$ cat config.mk
export PLATFORM = ihp-sg13g2
export DESIGN_NAME = mem_access_unit
export DESIGN_NICKNAME = d
export VERILOG_FILES = /design/src/rtl/lc3b_types.sv /design/src/rtl/mem_data_align.sv /design/src/rtl/mem_access_unit.sv
export SDC_FILE = /design/constraint.sdc
export NUM_CORES = 1
export LEC_CHECK = 0
export CAP_MARGIN = 30
export CORE_UTILIZATION = 67
export DETAILED_ROUTE_END_ITERATION = 8
export DONT_BUFFER_PORTS = 1
export PLACE_DENSITY = 0.9
export SLEW_MARGIN = 15
export SYNTH_ARGS = -nofsm -noshare
export SYNTH_HDL_FRONTEND = slang
export SYNTH_HIERARCHICAL = 1
export SYNTH_SLANG_ARGS = --single-unit
export TNS_END_PERCENT = 1
$ cat constraint.sdc
create_clock -name clk -period 2.55 [get_ports clk]
set_input_delay 0 -clock clk [delete_from_list [all_inputs] [get_ports clk]]
set_output_delay 0 -clock clk [all_outputs]
set_load 0.005 [all_outputs]
$ cat src/rtl/lc3b_types.sv
// Shared LC-3b pipeline types: data word, opcode encoding, decoded control word
// and the memory-access FSM state used by the MEM stage.
package lc3b_types;

  typedef logic [15:0] lc3b_word;

  typedef enum logic [3:0] {
    op_br   = 4'b0000,
    op_add  = 4'b0001,
    op_ldb  = 4'b0010,
    op_stb  = 4'b0011,
    op_jsr  = 4'b0100,
    op_and  = 4'b0101,
    op_ldr  = 4'b0110,
    op_str  = 4'b0111,
    op_rti  = 4'b1000,
    op_not  = 4'b1001,
    op_ldi  = 4'b1010,
    op_sti  = 4'b1011,
    op_jmp  = 4'b1100,
    op_shf  = 4'b1101,
    op_lea  = 4'b1110,
    op_trap = 4'b1111
  } lc3b_opcode;

  typedef struct packed {
    lc3b_opcode opcode;
    logic       mem_read;
    logic       mem_write;
  } lc3b_control_word;

  typedef enum logic [1:0] {
    IDLE,
    INDIRECT,
    ACCESS,
    DONE
  } lc3b_mem_state;

  function automatic logic is_byte_op(input lc3b_opcode op);
    return (op == op_ldb) || (op == op_stb);
  endfunction

  function automatic logic is_indirect_op(input lc3b_opcode op);
    return (op == op_ldi) || (op == op_sti);
  endfunction

endpackage

$ cat src/rtl/mem_data_align.sv
// Byte-lane selection for stores and load-result formatting for the MEM stage.
// Purely combinational; word ops pass straight through.
module mem_data_align
  import lc3b_types::*;
(
  input  lc3b_opcode  opcode,
  input  logic        addr_lsb,
  input  lc3b_word    wdata,
  input  lc3b_word    rdata,
  output logic [1:0]  byte_enable,
  output lc3b_word    wdata_fmt,
  output lc3b_word    rdata_fmt
);

  // NOTE: every output gets a default before any branch so no latch is inferred.
  always_comb begin
    byte_enable = 2'b11;
    wdata_fmt   = wdata;
    rdata_fmt   = rdata;
    if (is_byte_op(opcode)) begin
      byte_enable = addr_lsb ? 2'b10 : 2'b01;
      // Replicate the byte so it lands correctly whichever lane is enabled.
      wdata_fmt   = {wdata[7:0], wdata[7:0]};
      rdata_fmt   = {8'h00, (addr_lsb ? rdata[15:8] : rdata[7:0])};
    end
  end

endmodule

$ cat src/rtl/mem_access_unit.sv
// LC-3b MEM-stage data-memory sequencer: word, byte and indirect loads/stores
// against a variable-latency memory, stalling the pipeline while busy.
module mem_access_unit
  import lc3b_types::*;
(
  input  logic             clk,
  input  logic             rst,
  input  logic             ctrl_valid,
  input  lc3b_control_word ctrl,
  input  lc3b_word         address,
  input  lc3b_word         wdata,
  input  logic             dmem_resp,
  input  lc3b_word         dmem_rdata,
  output logic             dmem_read,
  output logic             dmem_write,
  output lc3b_word         dmem_address,
  output lc3b_word         dmem_wdata,
  output logic [1:0]       dmem_byte_enable,
  output logic             stall,
  output lc3b_word         rdata_out,
  output logic             done
);

  lc3b_mem_state state;
  lc3b_word      addr_q;
  lc3b_word      wdata_q;
  lc3b_opcode    opcode_q;
  logic          is_read_q;

  logic          accept;
  logic [1:0]    lane_be;
  lc3b_word      wdata_fmt;
  lc3b_word      rdata_fmt;

  assign accept = (state == IDLE) && ctrl_valid && (ctrl.mem_read || ctrl.mem_write);

  mem_data_align u_align (
    .opcode      (opcode_q),
    .addr_lsb    (addr_q[0]),
    .wdata       (wdata_q),
    .rdata       (dmem_rdata),
    .byte_enable (lane_be),
    .wdata_fmt   (wdata_fmt),
    .rdata_fmt   (rdata_fmt)
  );

  // NOTE: state is updated with non-blocking assignments and cleared by the async
  // reset, so the bus strobes decoded from it drop the instant rst rises.
  always_ff @(posedge clk or posedge rst) begin
    if (rst) begin
      state     <= IDLE;
      addr_q    <= '0;
      wdata_q   <= '0;
      opcode_q  <= op_br;
      is_read_q <= 1'b0;
      rdata_out <= '0;
    end else begin
      case (state)
        IDLE: begin
          if (accept) begin
            addr_q    <= address;
            wdata_q   <= wdata;
            opcode_q  <= ctrl.opcode;
            is_read_q <= ctrl.mem_read;
            state     <= is_indirect_op(ctrl.opcode) ? INDIRECT : ACCESS;
          end
        end
        INDIRECT: begin
          // The pointer fetched here becomes the effective address of the access.
          if (dmem_resp) begin
            addr_q <= dmem_rdata;
            state  <= ACCESS;
          end
        end
        ACCESS: begin
          if (dmem_resp) begin
            if (is_read_q) rdata_out <= rdata_fmt;
            state <= DONE;
          end
        end
        DONE:    state <= IDLE;
        default: state <= IDLE;
      endcase
    end
  end

  always_comb begin
    dmem_read        = 1'b0;
    dmem_write       = 1'b0;
    dmem_byte_enable = 2'b00;
    dmem_address     = {addr_q[15:1], 1'b0};
    dmem_wdata       = wdata_fmt;
    stall            = 1'b0;
    done             = 1'b0;
    case (state)
      IDLE:     stall = accept;
      INDIRECT: begin
        dmem_read        = 1'b1;
        dmem_byte_enable = 2'b11;
        stall            = 1'b1;
      end
      ACCESS: begin
        dmem_read        = is_read_q;
        dmem_write       = ~is_read_q;
        dmem_byte_enable = lane_be;
        stall            = 1'b1;
      end
      DONE:     done = 1'b1;
      default:  stall = 1'b0;
    endcase
  end

endmodule
==> reports/results.txt, run 1 <==
Die height -> 122 um
IO buf count -> 0
Drt wl/cell -> 35.4 um
Synth Cell Area -> 5110 sq um
Pins over their fanout limit -> 0
Largest net degree at the start of global routing -> 9
WP buf/inv -> 3
Initial core utilization -> 0.707
Final number of setup-violating endpoints -> 0
Outcome -> complete, no violations
Hold Fails Final Rpt -> 0
Post-Route WL -> 10.6 mm
DP Area -> 4760 sq um
Worst-skew pair later-pin latency -> 230 ps
DRT Pass-1 Iters -> 4
Syn Area/Cell -> 20.7 sq um
Vias per std cell -> 6.40
Final #Nets -> 357
First-pass GRT wire length -> 15.6 mm
Post-DP HPWL -> 7.41 mm
RSZ-0062 raised after global routing -> false
Worst Hold Depth -> 3
Initial antenna violation count -> 0
Peak VDD IR -> 4.24 mV
Worst r2r src -> state[0]
# fillers -> 239
DRC viols -> 0
Reg2Reg Setup Slack -> 870 ps
Internal Power -> 2490 uW
Remaining antenna violation count -> 0
Multi-input logic area -> 1930 sq um
Synth warn -> 4
GRT Total Usage -> 0.0990
Reg power frac -> 0.597
Crit Path Max Fanout -> 8
Fraction of layout cells with a size suffix above 1 -> 0.0769
Worst EP arrival -> 1790 ps
Logic gate share of total power -> 0.309
Clock Power Share -> 0.094
Sw frac -> 0.232
Slew @ Worst Pin -> 409 ps
Tapcells -> 0
Critical path startpoint category -> flop
Root buffer cell -> buf_4
Fmax -> 0.594 GHz
Final Worst Setup Slack -> 867 ps
Min-delay src -> ctrl[5]
Power density over the cells -> 558 nW/um^2
Reg2reg path depth -> 6
Clock tree buffer depth -> 2
Register area -> 2650 sq um
Setup Skew -> 5.10 ps
Period utilisation layout -> 0.660
Drt initial violations -> 126
Core Footprint -> 7220 sq um
Final global-route overflow total -> 0
Final non-filler cell area -> 5820 sq um
Critical-path cell list -> nand3b_1, buf_1, buf_1, nor2b_1, a221oi_1, dlygate4sd3_1
Vias in the first global route -> 2,089
CTS tree -> built
Class of the worst hold path -> input port to flop
P_leak -> 0.142 uW
Switching power -> 753 uW
Fin crit period -> 1680 ps
Pins Over Slew Limit -> 0
CP max stage cell -> dlygate4sd3_1
FP Rows -> 22
Most used cell, CP -> buf_1
Hold Worst Slack -> 1.55 ps
Post-CTS sizing -> 0
Delay-heaviest family, CP -> buffers and inverters
GPL Wtd Cong -> 0.531
Synthesized netlist cell count -> 247
Final setup TNS -> 0 ps
Crit path kind -> flop to flop
Die X -> 122 um
Area Growth Syn to Fin -> 13.9%
Slew Limit Headroom -> 0.837
Pre-CTS setup slack -> 1180 ps
Htree depth -> 3
DIE AREA -> 15,000 sq um
Number of max-cap violations -> 0
Crit path capture type -> flop
R2R Path End -> addr_q[7]
Synth Net Count -> 305
Vias -> 1,915
CTS Buf Count -> 9
N_diodes -> 0
Max stage delay on crit path -> 410 ps
Hold Path Sink -> state[1]
Clock transition at path regs -> 50 ps
Data required time of the worst path -> 2660 ps
Num ports -> 112
TritonCTS Sinks -> 54
placed cells by master, fill, tap and decap left out:
master and count:
buf_4 9, dlygate4sd3_1 56, a21oi_1 2, o21ai_1 2, and2_1 9, nor2b_1 19
buf_1 24, mux2_1 43, nand3_1 1, nand2_2 1, inv_1 3, or2_1 3
a221oi_1 17, and3_1 1, or2_2 1, mux2_2 9, nor2_1 35, dfrbpq_1 54
nand3b_1 2, tielo 1, nor2_2 1, a21o_1 3, nand2b_1 1, nor2b_2 2
per-layer routing:
metal   wire (um)  global-route usage  up-vias
Metal1          -                   -      974
Metal2       6160               0.277      901
Metal3       4180               0.135       37
Metal4        230            0.000960        3
Metal5         22                   0        -
power groups by stage:
stage | Combinational (uW) | Clock (uW) | Sequential [uW]
6_report | 1000 | 305 | 1940
3_5_place_dp | 746 | 0 | 1960
4_1_cts | 977 | 308 | 1950
2_1_floorplan | 812 | 0 | 1840
3_3_place_gp | 719 | 0 | 1950
5_1_grt | 1090 | 340 | 1980
through the flow:
step | power (uW) | utilization | cells
floorplan | 2650 | - | 247
global placement | 2670 | 0.659 | 232
detailed placement | 2700 | 0.659 | 232
CTS | 3230 | 0.805 | 299
global route | 3410 | 0.805 | 299
finish | 3240 | 0.805 | 299
tightest hold or removal path, cell delays in order:
cell and delay (ps):
nand3b_1 90, nand2b_1 60, o21ai_1 50
flip-flops by register name, indices dropped and copies added, names as in the netlist:
name	flops
wdata_q	16
is_read_q	1
opcode_q	3
rdata_out	16
addr_q	16
state	2
area by class of cell:
| cell class | instances | share of cell area |
|---|---|---|
| Clock buffer | 9 | 0.0225 |
| Clock inverter | 2 | 0.00187 |
| Inverter | 1 | 0.000935 |
| Multi-Input combinational cell | 152 | 0.332 |
| Sequential cell | 54 | 0.455 |
| Tie cell | 1 | 0.00125 |
| Timing Repair Buffer | 80 | 0.187 |
how the worst max path moves through the flow:
stage / start / end / cells past startpoint
after floorplan: rst / addr_q[0] / 1
final: state[0] / addr_q[7] / 6
after detailed placement: state[1] / rdata_out[12] / 5
after global routing: state[0] / addr_q[7] / 6
after CTS: state[0] / addr_q[7] / 6
after global placement: state[1] / rdata_out[7] / 5
what timing repair did:
action | CTS | global route
setup buffers | 0 | 0
setup endpoints to repair | 0 | 0
endpoints found under the hold margin | 58 | 0
hold buffers | 56 | 0
Note: power is estimated with default switching activity, not from simulation.
==> run 2: changes to the inputs <==
Settings changed: ABC_AREA set to 1, CORE_UTILIZATION 67 to 62, PLACE_DENSITY 0.9 to 0.84.
Clock period 2.55 ns to 1.6 ns, I/O delays scaled along.
==> run 2 against run 1 <==
Net effect:
- non-clock buffer count increased by 15
- sequential power increased by 54%
- core utilization decreased by 5.1 points
- global-route usage increased by 0.60 points
- first-iteration DRC count increased by 56%
- combinational power increased by 31%
- highest routed layer unchanged
- largest cell class unchanged
- clock-buffer cell count unchanged
==> reports/results.txt, run 2 <==
Outcome -> complete, no violations
Slew Limit Headroom -> 0.901
Crit path kind -> flop to flop
CTS tree -> built
Synth warn -> 4
Synthesized netlist cell count -> 397
DRC viols -> 0
Fmax -> 0.673 GHz
Post-layout util -> 0.754
Final setup TNS -> 0 ps
Clock transition at path regs -> 50 ps
Multi-input logic area -> 1970 sq um
Die X -> 128 um
Final number of setup-violating endpoints -> 0
Largest net degree at the start of global routing -> 9
Hold Fails Final Rpt -> 0
Post-CTS Setup Inserts -> 0
Clock tree buffer depth -> 2
Metal4 WL post-DR -> 1.09 mm
DIE AREA -> 16,400 sq um
Pins Over Slew Limit -> 0
Post-Route WL -> 12.2 mm
Peak VDD IR -> 9.17 mV
Fin crit period -> 1490 ps
Routed Metal3 length -> 4.78 mm
RSZ-0062 raised after global routing -> false
Final #Nets -> 518
Critical path startpoint category -> flop
Num ports -> 112
Initial core utilization -> 0.638
Uppermost routed layer -> Metal5
Most frequent cells in the layout -> nand2_1 (106), inv_1 (65), o21ai_1 (60)
Worst-skew pair later-pin latency -> 230 ps
IO buf count -> 0
Top Registers -> addr_q x16, rdata_out x16, wdata_q x16
Tapcells -> 0
Vias in the first global route -> 2,707
Class of the worst hold path -> input port to flop
CP max stage cell -> dlygate4sd3_1
Min-delay src -> ctrl_valid
Slew @ Worst Pin -> 249 ps
Final global-route overflow total -> 0
Htree depth -> 3
N_diodes -> 0
CTS Buf Count -> 9
Reg2Reg Setup Slack -> 110 ps
Register area -> 2650 sq um
Core Footprint -> 8400 sq um
Worst r2r src -> state[0]
Vias per std cell -> 5.96
Power density over the cells -> 755 nW/um^2
Final non-filler cell area -> 6340 sq um
Synth Cell Area -> 5370 sq um
Most used cell, CP -> nand2_1
Post-DP HPWL -> 8.51 mm
GRT Total Usage -> 0.105
Pins over their fanout limit -> 0
Root buffer cell -> buf_4
Most common cell after layout, fill and taps aside -> nand2_1
Area Growth Syn to Fin -> 18.1%
P_leak -> 0.179 uW
Synth Net Count -> 455
Critical-path cell list -> nand2_2, buf_1, buf_1, nand2_1, o21ai_1, dlygate4sd3_1, nand2_1, nand2_1
Period utilisation layout -> 0.928
Vias -> 2,743
R2R Path End -> addr_q[13]
Number of max-cap violations -> 0
Worst EP arrival -> 1600 ps
Worst Hold Depth -> 3
Syn Area/Cell -> 13.5 sq um
Die height -> 128 um
Setup Skew -> 8.96 ps
Drt initial violations -> 196
Remaining antenna violation count -> 0
Fraction of layout cells with a size suffix above 1 -> 0.0674
Post-CTS sizing -> 0
Data required time of the worst path -> 1710 ps
Drt wl/cell -> 26.6 um
Initial antenna violation count -> 0
GPL Wtd Cong -> 0.527
Max stage delay on crit path -> 390 ps
# fillers -> 355
First-pass GRT wire length -> 18.6 mm
Crit Path Max Fanout -> 8
TritonCTS Sinks -> 54
FP Rows -> 24
DRT Pass-1 Iters -> 4
Metal2 wire length -> 6.36 mm
Crit path capture type -> flop
Reg2reg path depth -> 8
Hold Path Sink -> opcode_q[1]
DP Area -> 5280 sq um
==> run 2: how the worst max path moves through the flow <==
stage / from / end / slack (ps) / cells past startpoint
after floorplan: rst / addr_q[0] / 450 / 1
after global placement: state[1] / rdata_out[4] / 480 / 6
after detailed placement: state[1] / rdata_out[6] / 420 / 6
after CTS: state[0] / addr_q[13] / 200 / 7
after global routing: state[0] / addr_q[13] / 30 / 8
final: state[0] / addr_q[13] / 110 / 8
==> run 2: what timing repair did <==
| action | in CTS | in global routing |
|---|---|---|
| hold endpoints to repair | 54 | 0 |
| endpoints found under the setup margin | 0 | 0 |
| hold buffers | 56 | 0 |
==> run 2: cell type report <==
cell class              instances  area share
clock buffers                   9      0.0206
clock inverters                 2     0.00172
inverters                      66      0.0587
multi-input cells             233       0.311
flip-flops and latches         54       0.417
tie cells                       1     0.00115
repair buffers                 95       0.189
==> run 2: metal layers <==
layer / up-vias / GRT usage
Metal5: - / 0
Metal2: 1221 / 0.283
Metal3: 157 / 0.141
Metal1: 1363 / -
Metal4: 2 / 0.0155
==> run 2: critical path, delay by kind of cell, from the launching register on <==
family | cells | cell delay, ps
buffers and inverters | 3 | 720
AO/OA/AOI/OAI | 1 | 50
flip-flops | 1 | 250
AND/OR/NAND/NOR | 4 | 340
==> run 2: power breakdown <==
part / internal [uW] / switching, uW / total, uW
logic: 516 / 795 / 1310
registers: 2660 / 325 / 2990
clock network: 211 / 272 / 483
total: 3390 / 1390 / 4780
==> run 2: through the flow <==
stage / setup WS (ps) / total power [uW] / instances / hold WS (ps)
floorplan: 446 / 3910 / 397 / 110
global placement: 476 / 4110 / 393 / 113
detailed placement: 419 / 4180 / 393 / 115
CTS: 201 / 4770 / 460 / 3.13
global route: 25.9 / 5070 / 460 / 16.7
finish: 115 / 4780 / 460 / 21.5
==> run 3: changes to the inputs <==
Clock period 1.6 ns to 1.47 ns, I/O delays scaled along.
==> run 3 against run 2 <==
Net effect:
- sequential share of layout area grew 0.28 points
- clock-buffer cell count is the same
- first-iteration DRC count up 36%
- maximum frequency rose by 28%
- flip-flop and latch count unchanged
==> reports/results.txt, run 3 (synthesis gave the netlist of run 2 again) <==
Outcome -> complete, no violations
Fmax -> 0.861 GHz
Worst-skew pair later-pin latency -> 230 ps
# fillers -> 348
Final global-route overflow total -> 0
Post-DP HPWL -> 8.47 mm
Min-delay src -> dmem_resp
Number of max-cap violations -> 0
Most used cell, CP -> buf_1
Initial core utilization -> 0.638
Reg2reg path depth -> 7
Power density over the cells -> 819 nW/um^2
Pins Over Slew Limit -> 0
DRT Pass-1 Iters -> 4
CTS tree -> built
Critical-path cell list -> inv_4, nor2_2, nand3_1, buf_1, buf_1, nand2_1, o21ai_1
IO buf count -> 0
Hold Path Sink -> addr_q[0]
Most common cell after layout, fill and taps aside -> nand2_1
Final #Nets -> 515
Crit path capture type -> flop
Critical path startpoint category -> flop
Largest net degree at the start of global routing -> 9
P_leak -> 0.181 uW
Vias -> 2,662
Fraction of layout cells with a size suffix above 1 -> 0.0656
Class of the worst hold path -> input port to flop
Period utilisation layout -> 0.790
Num ports -> 112
Setup Skew -> 5.33 ps
Final number of setup-violating endpoints -> 0
FP Rows -> 24
GRT Total Usage -> 0.102
Slew Limit Headroom -> 0.908
Slew @ Worst Pin -> 231 ps
Hold Fails Final Rpt -> 0
GPL Wtd Cong -> 0.522
Vias per std cell -> 5.82
Most frequent cells in the layout -> nand2_1 (106), inv_1 (65), o21ai_1 (60)
Hold Worst Slack -> 19.5 ps
Die height -> 128 um
CTS Buf Count -> 9
Area Growth Syn to Fin -> 17.3%
Core Footprint -> 8400 sq um
N_diodes -> 0
Die X -> 128 um
Peak VDD IR -> 10.4 mV
CP max stage cell -> dfrbpq_1
Post-Route WL -> 12.0 mm
Crit Path Max Fanout -> 7
Crit path kind -> flop to flop
Drt wl/cell -> 26.2 um
Worst Hold Depth -> 4
Tapcells -> 0
Clock tree buffer depth -> 2
Post-layout util -> 0.749
TritonCTS Sinks -> 54
Reg2Reg Setup Slack -> 310 ps
Data required time of the worst path -> 1590 ps
Vias in the first global route -> 2,601
Root buffer cell -> buf_4
Final setup TNS -> 0 ps
First-pass GRT wire length -> 17.9 mm
Pins over their fanout limit -> 0
Post-CTS Setup Inserts -> 0
Pwr Total -> 5160 uW
Top Registers -> addr_q x16, rdata_out x16, wdata_q x16
DRC viols -> 0
RSZ-0062 raised after global routing -> false
R2R Path End -> rdata_out[7]
DIE AREA -> 16,400 sq um
Fin crit period -> 1160 ps
Drt initial violations -> 267
Worst EP arrival -> 1280 ps
Worst r2r src -> state[1]
Post-CTS sizing -> 0
Htree depth -> 3
Max stage delay on crit path -> 230 ps
Initial antenna violation count -> 0
# hold bufs at CTS -> 53
Remaining antenna violation count -> 0
Clock transition at path regs -> 50 ps
## run 3: layout make-up
type,count,area [sq um],share of cell area
flip-flops and latches,54,2650,0.420
multi-input cells,233,1970,0.313
repair buffers,92,1160,0.184
inverters,66,372,0.0591
clock buffers,9,131,0.0207
clock inverters,2,10.9,0.00173
tie cells,1,7.26,0.00115
## run 3: power breakdown
part | switching [uW] | total [uW] | internal (uW)
sequential | 347 | 3250 | 2900
combinational | 846 | 1380 | 538
clock | 298 | 528 | 230
total | 1490 | 5160 | 3670
## run 3: worst max-delay path: cells and delay by family, from the launching register on
kind / cells / cell delay [ps]
flip-flops: 1 / 230
AO/OA/AOI/OAI: 1 / 50
buffers and inverters: 3 / 400
AND/OR/NAND/NOR: 3 / 360
## run 3: how the worst max path moves through the flow
stage              from       endpoint  slack, ps  depth (start not counted)
4_1_cts        state[1]   rdata_out[7]        320                          7
5_1_grt        state[1]   rdata_out[3]        210                          7
6_report       state[1]   rdata_out[7]        310                          7
3_3_place_gp   state[1]  rdata_out[11]        380                          6
3_5_place_dp   state[1]   rdata_out[7]        330                          7
2_1_floorplan       rst      addr_q[0]        320                          1
## run 3: metrics by stage
step,instances,cell area (sq um),setup slack (ps)
floorplan,397,5370,316
global placement,392,5270,377
detailed placement,392,5270,334
CTS,456,6280,324
global route,457,6300,211
finish,457,6300,309
## run 3: per-layer routing
| metal | up-vias | global-route usage | wire length (um) |
|---|---|---|---|
| Metal1 | 1366 | - | - |
| Metal4 | 0 | 0.0134 | 887 |
| Metal3 | 111 | 0.139 | 4760 |
| Metal5 | - | 0 | 0 |
| Metal2 | 1185 | 0.275 | 6310 |
